`src/rtl/mem_stage_ctrl.sv`:
```
`default_nettype none
// ============================================================================
// Module      : mem_stage_ctrl
// Description : Memory-stage controller. It accepts one instruction at a time
//               and handles each one by its opcode:
//               - ALU and no-op instructions retire on the next cycle.
//               - Loads and stores issue a single RAM request and wait for
//                 ram_ack, with an optional timeout abort.
// Ports       : clk, rst            - clock, async active-high reset
//               in_valid/in_ready   - upstream instruction handshake
//               op, addr            - opcode and load/store address
//               data_alu/data_store - ALU result / store data
//               ram_*               - single-outstanding RAM request port
//               out_valid/reg_write/data_reg - one-cycle retire outputs
//               err                 - sticky timeout flag
// Revision    : 1.0 - initial release
// ============================================================================
module mem_stage_ctrl #(
    parameter int DATA_W  = 32,
    parameter int ADDR_W  = 32,
    parameter int TIMEOUT = 16
) (
    input  logic              clk,
    input  logic              rst,
    input  logic              in_valid,
    output logic              in_ready,
    input  logic [4:0]        op,
    input  logic [ADDR_W-1:0] addr,
    input  logic [DATA_W-1:0] data_alu,
    input  logic [DATA_W-1:0] data_store,
    output logic              ram_req,
    output logic              ram_we,
    output logic [ADDR_W-1:0] ram_addr,
    output logic [DATA_W-1:0] ram_wdata,
    input  logic              ram_ack,
    input  logic [DATA_W-1:0] ram_rdata,
    output logic              out_valid,
    output logic              reg_write,
    output logic [DATA_W-1:0] data_reg,
    output logic              err
);

    localparam logic [4:0] c_op_load  = 5'b11000;
    localparam logic [4:0] c_op_store = 5'b11001;

    // The counter is kept at least 1 bit wide, so a disabled timeout
    // (TIMEOUT=0) still builds cleanly.
    localparam int c_cnt_w = (TIMEOUT > 0) ? $clog2(TIMEOUT + 1) : 1;

    // The abort is taken on the un-acked cycle that would advance the counter
    // to TIMEOUT, so ram_req is high for exactly TIMEOUT cycles.
    localparam logic [c_cnt_w-1:0] c_cnt_last = c_cnt_w'((TIMEOUT > 0) ? TIMEOUT - 1 : 0);

    typedef enum logic [0:0] {IDLE = 1'b0, WAIT = 1'b1} state_t;

    state_t               r_state,   w_state_nxt;
    logic [c_cnt_w-1:0]   r_cnt,     w_cnt_nxt;
    logic                 w_req_nxt, w_we_nxt, w_ov_nxt, w_rw_nxt, w_err_nxt;
    logic [ADDR_W-1:0]    w_addr_nxt;
    logic [DATA_W-1:0]    w_wdata_nxt, w_dreg_nxt;

    assign in_ready = (r_state == IDLE);

    always_ff @(posedge clk or posedge rst) begin
        if (rst) begin
            r_state   <= IDLE;
            r_cnt     <= '0;
            ram_req   <= 1'b0;
            ram_we    <= 1'b0;
            ram_addr  <= '0;
            ram_wdata <= '0;
            out_valid <= 1'b0;
            reg_write <= 1'b0;
            data_reg  <= '0;
            err       <= 1'b0;
        end else begin
            r_state   <= w_state_nxt;
            r_cnt     <= w_cnt_nxt;
            ram_req   <= w_req_nxt;
            ram_we    <= w_we_nxt;
            ram_addr  <= w_addr_nxt;
            ram_wdata <= w_wdata_nxt;
            out_valid <= w_ov_nxt;
            reg_write <= w_rw_nxt;
            data_reg  <= w_dreg_nxt;
            err       <= w_err_nxt;
        end
    end

    always_comb begin
        w_state_nxt = r_state;
        w_cnt_nxt   = r_cnt;
        w_req_nxt   = ram_req;
        w_we_nxt    = ram_we;
        w_addr_nxt  = ram_addr;
        w_wdata_nxt = ram_wdata;
        w_ov_nxt    = 1'b0;
        w_rw_nxt    = 1'b0;
        w_dreg_nxt  = data_reg;
        w_err_nxt   = err;

        case (r_state)
            IDLE: begin
                if (in_valid) begin
                    if (op == c_op_load || op == c_op_store) begin
                        w_state_nxt = WAIT;
                        w_cnt_nxt   = '0;
                        w_req_nxt   = 1'b1;
                        w_we_nxt    = (op == c_op_store);
                        w_addr_nxt  = addr;
                        if (op == c_op_store) begin
                            w_wdata_nxt = data_store;
                        end
                    end else if (!op[4]) begin
                        w_ov_nxt   = 1'b1;
                        w_rw_nxt   = 1'b1;
                        w_dreg_nxt = data_alu;
                    end else begin
                        w_ov_nxt = 1'b1;
                    end
                end
            end
            WAIT: begin
                // ram_we still records whether the request is a load or a store.
                if (ram_ack) begin
                    w_state_nxt = IDLE;
                    w_req_nxt   = 1'b0;
                    w_ov_nxt    = 1'b1;
                    w_rw_nxt    = !ram_we;
                    if (!ram_we) begin
                        w_dreg_nxt = ram_rdata;
                    end
                end else if (TIMEOUT > 0 && r_cnt == c_cnt_last) begin
                    w_state_nxt = IDLE;
                    w_req_nxt   = 1'b0;
                    w_ov_nxt    = 1'b1;
                    w_err_nxt   = 1'b1;
                end else begin
                    w_cnt_nxt = r_cnt + 1'b1;
                end
            end
            default: begin
                w_state_nxt = IDLE;
            end
        endcase
    end

endmodule
`default_nettype wire

```
`config.mk`:
```
export PLATFORM = asap7
export DESIGN_NAME = mem_stage_ctrl
export DESIGN_NICKNAME = d
export VERILOG_FILES = /design/src/rtl/mem_stage_ctrl.sv
export SDC_FILE = /design/constraint.sdc
export NUM_CORES = 1
export LEC_CHECK = 0
export BUFFER_PORTS_ARGS = -buffer_cell BUFx2_ASAP7_75t_R
export CORE_UTILIZATION = 50
export CORNER = TC
export CTS_CLUSTER_DIAMETER = 25
export CTS_CLUSTER_SIZE = 30
export DETAILED_ROUTE_END_ITERATION = 10
export GPL_ROUTABILITY_DRIVEN = 0
export GPL_TIMING_DRIVEN = 1
export PLACE_DENSITY = 0.82
export SLEW_MARGIN = 20
export SYNTH_ARGS = -nofsm -noshare
export SYNTH_HDL_FRONTEND = slang
export SYNTH_SLANG_ARGS = --single-unit
export TNS_END_PERCENT = 30
```
`constraint.sdc`:
```
# times in ps, capacitances in fF
create_clock -name clk -period 460 [get_ports clk]
set_input_delay 92 -clock clk [delete_from_list [all_inputs] [get_ports clk]]
set_output_delay 92 -clock clk [all_outputs]
set_load 2 [all_outputs]
```
==> metrics, run 1 <==
status=completed; switching power=about 0.25 mW; post_cts resized=0; Cells after Synth=544; Filler cells=855; Total Nets Final=~1000; Hold Path Class=input port to flip-flop; Placement Cell Area=98.2 um^2; Reg area=40.6 um^2; final antenna-violating net count=0; GR Util M4=0.0476; io pins=239; Max Slew Vio Count=0; area of the multi-input gates=27.1 um^2; Hold Crit Start=addr[6]; Cell Area, Synth=about 76 um^2; final hold vios=0; Initial Utilization=0.508; RSZ-0062 raised after global routing=no; iteration count of the initial detailed-routing pass=4; Core ar.=between 100 and 150 um^2; PwrDens=7500 nW/um^2; Critical Path End Type=flip-flop; antenna diode count=0; syn avg cell area=0.139 um^2; first-pass GRT wire length=2630 um; Sum Neg Setup Slack=0 ps; die footprint=slightly above 200 um^2; worst-case clock buffer depth=2; # DRC=0; Post-CTS Setup Repair Bufs=0; FF+latch count, synth=107; Logic pwr share=0.341; Int Pwr=roughly 0.5 mW; Crit path arrival time=419 ps; aggregate routed wire length=1680 um; Max Fclk=2.81 GHz; WP data required=about 520 ps; CP most frequent cell=BUFx3; final clock skew=between 4 and 5 ps; Min-Delay Path Depth=2; crit-path cells=BUFx3, AND3x1, BUFx3, NOR2x1, BUFx3, AO21x1; cts hold-fix bufs=0; delay-heaviest family, CP=buffers and inverters; Sw Ratio=0.335; H-tree levels=3; Top Usage Layer GRT=M2; pin count of the biggest net entering global routing=73; fin cells=970; sequential share of power=0.461; critical path depth in cells=6; sequential area share after synthesis=0.536; Register-to-Register Path Depth=6; Max-slew headroom=0.342; num rows=45; leak pwr=slightly above 70 nW; actual slew at the worst max-slew pin=roughly 210 ps; grt M2 use=0.206; Core Util, Final=0.671; CP max stage delay=102 ps; synth warn=1; initial drt markers=203; clk root buf=BUFx4; minimum clock period=356 ps; wire per inst=1.74 um; Via Count=5932; layout cell share with drive strength beyond 1=0.445; CTS clock-pin slew for the worst setup and hold paths=roughly 33 ps; Tot GR Track Use=0.0996; Yosys cell types=18; M3 GRT Util=0.183; Power Total=between 0.7 and 0.8 mW; Crit Path Max Fanout=33; Final Cycle Share=0.774; Placed Cells=roughly 950; Worst Setup Path Type=flip-flop to flip-flop; crit start category=flip-flop; GR Overflow Total=0; Die Y=between 10 and 15 um; vias per cell=6.12; Peak VDD IR=0.00241 V; Area Growth Syn to Fin=32.1%; post-DP HPWL=1290 um; Buffers on Ports=238; CTS Buf Count=9; Die W=14.3 um; vias in the first global route=~5500; Clk network pwr share=0.198; clk sinks=107; TritonCTS clock tree=done; reg2reg start=r_state; final setup vio count=0; clock latency on the worst-skew pair=about 67 ps; fin area=99.9 um^2; MaxCap Viol Count=0; Buf/Inv on CP=3; critical path's slowest cell=DFFASRHQNx1; CP startpoint=r_state
Yosys cell counts, drive strengths merged:
| cell | count | area, um^2 |
|---|---|---|
| INV | 113 | 4.94 |
| DFFASRHQN | 107 | 40.6 |
| OA21 | 97 | 9.90 |
| NAND2 | 70 | 6.12 |
| AO21 | 68 | 5.95 |
| AND2 | 32 | 2.80 |
| BUF | 32 | 2.96 |
| AND3 | 5 | 0.437 |
| NOR2 | 4 | 0.350 |
| OR3 | 4 | 0.350 |
| OR4 | 4 | 0.408 |
| AO32 | 3 | 0.350 |
| OAI21 | 3 | 0.350 |
| OR5 | 1 | 0.117 |
| TIEHI | 1 | 0.0437 |
power by group through the flow:
stage	logic [mW]	clock network, mW	registers, mW
finish	0.256	0.148	0.345
floorplan	0.170	0	0.349
global route	0.268	0.158	0.348
CTS	0.257	0.150	0.346
global placement	0.254	0	0.353
detailed placement	0.256	0	0.353
cells in the final DEF (no fill, tap or decap):
cell	instances
AND2x2	32
AND3x1	5
AO21x1	68
AO32x1	3
BUFx10	1
BUFx2	238
BUFx3	5
BUFx4	9
BUFx6f	3
DFFASRHQNx1	107
INVx1	112
INVx3	1
INVx4	3
INVx5	2
INVx6	1
NAND2x1	70
NOR2x1	4
OA21x2	97
OAI21x1	3
OR3x1	4
OR4x1	4
OR5x1	1
TIEHIx1	107
per-layer routing:
| metal | part of all wire | vias up | routed length, um |
|---|---|---|---|
| M6 | 0 | 0 | 0 |
| M4 | 0.13 | 162 | 221 |
| M1 | - | 2241 | - |
| M3 | 0.45 | 459 | 753 |
| M2 | 0.33 | 3070 | 562 |
| M5 | 0.087 | 0 | 146 |
| M7 | 0 | - | 0 |
worst paths after layout:
| path | slack, ps | end |
|---|---|---|
| worst max-delay path | 104 | data_reg[0] |
| worst min-delay path | 40 | ram_addr[6] |
| worst max register to register | 104 | data_reg[0] |
| worst min register to register | 57 | ram_req |
| max in group asynchronous | 261 | data_reg[20] |
| min in group asynchronous | 43 | data_reg[6] |
cell families after synthesis:
kind of cell	share of synthesized area
DFF	0.536
and+or+nand+nor	0.140
AOI/OAI and AO/OA	0.219
buffers and inverters	0.104
other	0.000578
cell type report:
class                      instances  area share
clock inverter                     6     0.00584
inverter                         113      0.0498
tie                              107      0.0468
sequential                       107       0.406
timing repair buffer             246       0.182
multi-input combinational        291       0.272
clock buffer                      10      0.0112
tap                               90      0.0263
stage by stage:
step | worst slack, ps | hold slack [ps]
after floorplan | 82.9 | 55.1
after global placement | 111 | 56.6
after detailed placement | 110 | 57.9
after CTS | 106 | 38.8
after global routing | 94.7 | 36.0
final | 104 | 39.8
(Power assumes the default switching activity.)
==> inputs of run 2 (changes only) <==
CORE_UTILIZATION = 45   (was 50)
PLACE_DENSITY = 0.78   (was 0.82)
clock period = 305 ps   (was 460 ps; I/O delays follow)
==> metrics, run 2 (synthesis gave the netlist of run 1 again) <==
Register-to-Register Path Depth=5 (-1); actual slew at the worst max-slew pin=165 ps (-45.9 ps); clk sinks=107 (unchanged); iteration count of the initial detailed-routing pass=3 (-1); CTS Buf Count=9 (unchanged); wire per inst=1.77 um (+2.3%); post_cts resized=0 (unchanged); io pins=239 (unchanged); M4 wire len=234 um (+5.9%); PwrDens=11300 nW/um^2 (+50%); final clock skew=4.18 ps (-0.235 ps); final setup vio count=0 (unchanged); Final Cycle Share=0.977 (+0.203); crit start category=flip-flop; dpl ws=47.0 ps (-62.6 ps); Area Growth Syn to Fin=32.9%; vias per cell=6.03 (-1.4%); Max Slew Vio Count=0 (unchanged); Worst Slack Setup Final=7.14 ps (-96.9 ps); Die W=15.0 um (+4.7%); GR Overflow Total=0 (unchanged); Crit path arrival time=346 ps (-72 ps); cts hold-fix bufs=0 (unchanged); minimum clock period=298 ps (-58.1 ps); Max Fclk=3.36 GHz (+20%); H-tree levels=3 (unchanged); num rows=47 (+4.4%); pin count of the biggest net entering global routing=73 (unchanged); layout cell share with drive strength beyond 1=0.447 (+0.00188); Total Nets Final=1016 (+0.40%); CTS clock-pin slew for the worst setup and hold paths=29 ps (-4 ps); Via Count=5892 (-0.67%); vias in the first global route=5590 (+1.9%); M3 wire len=751 um (-0.27%); RSZ-0062 raised after global routing=no; WL M2=588 um (+4.6%); most frequent cells in the layout=238 x BUFx2, 112 x INVx1, 107 x DFFASRHQNx1, 107 x TIEHIx1, 97 x OA21x2; final antenna-violating net count=0 (unchanged); first-pass GRT wire length=2720 um (+3.3%); worst-case clock buffer depth=2 (unchanged); Tot GR Track Use=0.0945 (-0.00505); most common cell after layout, fill and taps aside=BUFx2; Crit Path Max Fanout=72 (+120%); Hold Path Class=input port to asynchronous set/reset pin; leak pwr=71.6 nW (+1.5%); Post-CTS Setup Repair Bufs=0 (unchanged); reg-to-reg slack, setup=7 ps (-97 ps); Initial Utilization=0.462 (-0.0460); Filler cells=948 (+11%); Worst Setup Path Type=flip-flop to flip-flop; status=completed; antenna diode count=0 (unchanged); Core ar.=164 um^2 (+10%); final hold vios=0 (unchanged); Die Y=15.0 um (+4.7%); TritonCTS clock tree=done; post-DP HPWL=1340 um (+4.4%); Buffers on Ports=238 (unchanged); WP data required=353 ps (-169 ps); aggregate routed wire length=1730 um (+3.0%); MaxCap Viol Count=0 (unchanged); Peak VDD IR=0.00314 V (+30%); die footprint=224 um^2 (+9.5%); clk root buf=BUFx4; initial drt markers=208 (+2.5%); # DRC=0 (unchanged); Sum Neg Setup Slack=0 ps (unchanged); Critical Path End Type=flip-flop; Max-slew headroom=0.485 (+0.143); clock latency on the worst-skew pair=66 ps (about the same)
run 2: cell types whose count changed in the layout (fill, tap and decap cells not counted), sizes merged:
cell	change
BUF	+6
INV	-3
run 2: per-layer routing:
layer  part of all wire  up-vias  track usage
M2                 0.34     3064        0.201
M5                0.092        0       0.0564
M6                    0        0            0
M7                    0        -            0
M4                 0.13      155       0.0488
M1                    -     2248            -
M3                 0.43      425        0.167
run 2: cell type report:
type,count,area (um^2),area share
flip-flops and latches,107,40.6,0.404
multi-input cells,291,27.1,0.270
repair buffers,250,18.7,0.186
inverters,113,4.97,0.0495
tie cells,107,4.68,0.0466
well taps,94,2.74,0.0273
clock buffers,12,1.47,0.0147
clock inverters,3,0.248,0.00247
run 2: report_power, final:
part           total [mW]  switching, mW  internal [mW]
Combinational       0.387          0.181          0.206
Sequential          0.521         0.0525          0.468
Clock               0.226          0.133         0.0936
Total                1.13          0.366          0.768
run 2: stage by stage:
step	hold WS [ps]	instance area, um^2	total power [mW]	instances	util
2_1_floorplan	55.1	80.3	0.782	650	-
3_3_place_gp	56.6	98.8	0.916	962	0.603
3_5_place_dp	57.1	98.8	0.920	962	0.603
4_1_cts	4.62	101	1.14	977	0.614
5_1_grt	3.17	101	1.17	977	0.614
6_report	5.24	101	1.13	977	0.614
run 2: worst paths after layout:
check / from / endpoint
max: r_state / ram_addr[14]
min: rst / reg_write
max reg2reg: r_state / ram_addr[14]
min reg2reg: ram_req / ram_req
max in group asynchronous: rst / ram_addr[26]
min in group clk: addr[8] / ram_addr[8]
run 2: worst max-delay path, stage by stage (launching register included):
cell	delay, ps
DFFASRHQNx1	77
NAND2x1	19
OR4x1	44
BUFx10	32
NAND2x1	33
OA21x2	26
==> inputs of run 3 (changes only) <==
BUFFER_PORTS_ARGS = default   (was -buffer_cell BUFx2_ASAP7_75t_R)
CAP_MARGIN = 10   (was default)
CORE_UTILIZATION = 57   (was 45)
DONT_BUFFER_PORTS = 1   (was default)
==> metrics, run 3 (synthesis gave the netlist of run 1 again) <==
CTS clock-pin slew for the worst setup and hold paths=31 ps (about the same); io pins=239 (unchanged); Total Nets Final=839 (-17%); Power Total=1.03 mW (-9.1%); clock latency on the worst-skew pair=66 ps (about the same); die footprint=183 um^2 (-18%); post-DP HPWL=1130 um (-16%); WL M2=490 um (-17%); actual slew at the worst max-slew pin=131 ps (-34.2 ps); M3 wire len=700 um (-6.8%); Core ar.=130 um^2 (-21%); WP data required=354 ps (about the same); Sum Neg Setup Slack=0 ps (unchanged); reg-to-reg slack, setup=16 ps (+9 ps); initial drt markers=236 (+13%); wire per inst=1.99 um (+12%); Register-to-Register Path Depth=5 (unchanged); worst min-delay path endpoint=ram_req; antenna diode count=0 (unchanged); most frequent cells in the layout=112 x INVx1, 107 x DFFASRHQNx1, 107 x TIEHIx1; reg2reg start=r_state; Final Cycle Share=0.948 (-0.0283); fin area=87.2 um^2 (-13%); Worst Slack Setup Final=15.8 ps (+8.62 ps); final antenna-violating net count=0 (unchanged); Crit path arrival time=338 ps (-8 ps); pin count of the biggest net entering global routing=74 (+1.4%); Area Growth Syn to Fin=15.3%; Max-slew headroom=0.592 (+0.107); Post-CTS Setup Repair Bufs=0 (unchanged); minimum clock period=289 ps (-8.62 ps); clk root buf=BUFx4; iteration count of the initial detailed-routing pass=4 (+1); RR Endpoint=ram_wdata[21]; most common cell after layout, fill and taps aside=INVx1; Max Slew Vio Count=0 (unchanged); RSZ-0062 raised after global routing=no; Crit Path Max Fanout=65 (-9.7%); Worst Setup Path Type=flip-flop to flip-flop; Tot GR Track Use=0.104 (+0.00910); Die Y=13.5 um (-9.7%); Min-Delay Path Depth=2; Critical Path End Type=flip-flop; aggregate routed wire length=1580 um (-9.0%); Initial Utilization=0.583 (+0.121); Max Fclk=3.46 GHz (+3.0%); final hold vios=0 (unchanged); Hold WS=6.88 ps (+1.64 ps); worst-case clock buffer depth=2 (unchanged); dpl ws=45.6 ps (-1.43 ps); Hold Path Class=input port to flip-flop; num rows=42 (-11%); Buffers on Ports=0 (-100%); GR Overflow Total=0 (unchanged); PwrDens=11800 nW/um^2 (+4.7%); cts hold-fix bufs=65 (+65); layout cell share with drive strength beyond 1=0.310 (-0.138); clk sinks=107 (unchanged); Hold Crit Start=ram_ack; vias per cell=6.74 (+12%); Peak VDD IR=0.00386 V (+23%); first-pass GRT wire length=2410 um (-11%); leak pwr=57.6 nW (-20%); status=completed; Placement Cell Area=80.8 um^2 (-18%); fin cells=791 (-19%); Placed Cells=710 (-26%); final clock skew=4.00 ps (-0.180 ps); CTS Buf Count=9 (unchanged); H-tree levels=3 (unchanged); Die W=13.5 um (-9.7%); TritonCTS clock tree=done; vias in the first global route=5003 (-11%); # DRC=0 (unchanged); final setup vio count=0 (unchanged); M4 wire len=235 um (+0.43%); post_cts resized=0 (unchanged); MaxCap Viol Count=0 (unchanged); crit start category=flip-flop; Core Util, Final=0.672 (+0.0581); Via Count=5333 (-9.5%)
## run 3: changes by cell type in the layout (fill, tap and decap cells not counted), sizes merged
cell and change:
INV +2, BUF -178
## run 3: power breakdown
group          switching (mW)  internal [mW]  leakage [nW]  total (mW)
clock                   0.138         0.0765          1.92       0.214
combinational           0.160          0.135          36.0       0.295
sequential             0.0530          0.468          19.7       0.521
total                   0.351          0.680          57.6        1.03
## run 3: metal layers
layer,GRT usage,vias up,part of all wire
M1,-,1895,-
M2,0.218,2803,0.31
M3,0.190,482,0.44
M4,0.0530,153,0.15
M5,0.0559,0,0.096
M6,0,0,0
M7,0,-,0
## run 3: worst max-delay path by stage
stage,to,depth (start not counted),startpoint
floorplan,ram_wdata[6],7,r_state
global placement,r_cnt[0],5,r_state
detailed placement,r_cnt[0],5,r_state
CTS,r_cnt[0],5,r_state
global route,ram_wdata[23],5,r_state
finish,ram_wdata[21],5,r_state
## run 3: final cells by class
class | count | area (um^2)
tie cells | 107 | 4.68
clock buffers | 11 | 1.17
well taps | 84 | 2.45
repair buffers | 73 | 5.79
multi-input cells | 291 | 27.1
fillers | 648 | 42.6
flip-flops and latches | 107 | 40.6
clock inverters | 5 | 0.452
inverters | 113 | 4.97
## run 3: worst max-delay path, stage by stage, from the launching register on
cell and delay, ps:
DFFASRHQNx1 74, NAND2x1 19, OR5x1 52, BUFx10 33
NAND2x1 31, OA21x2 26
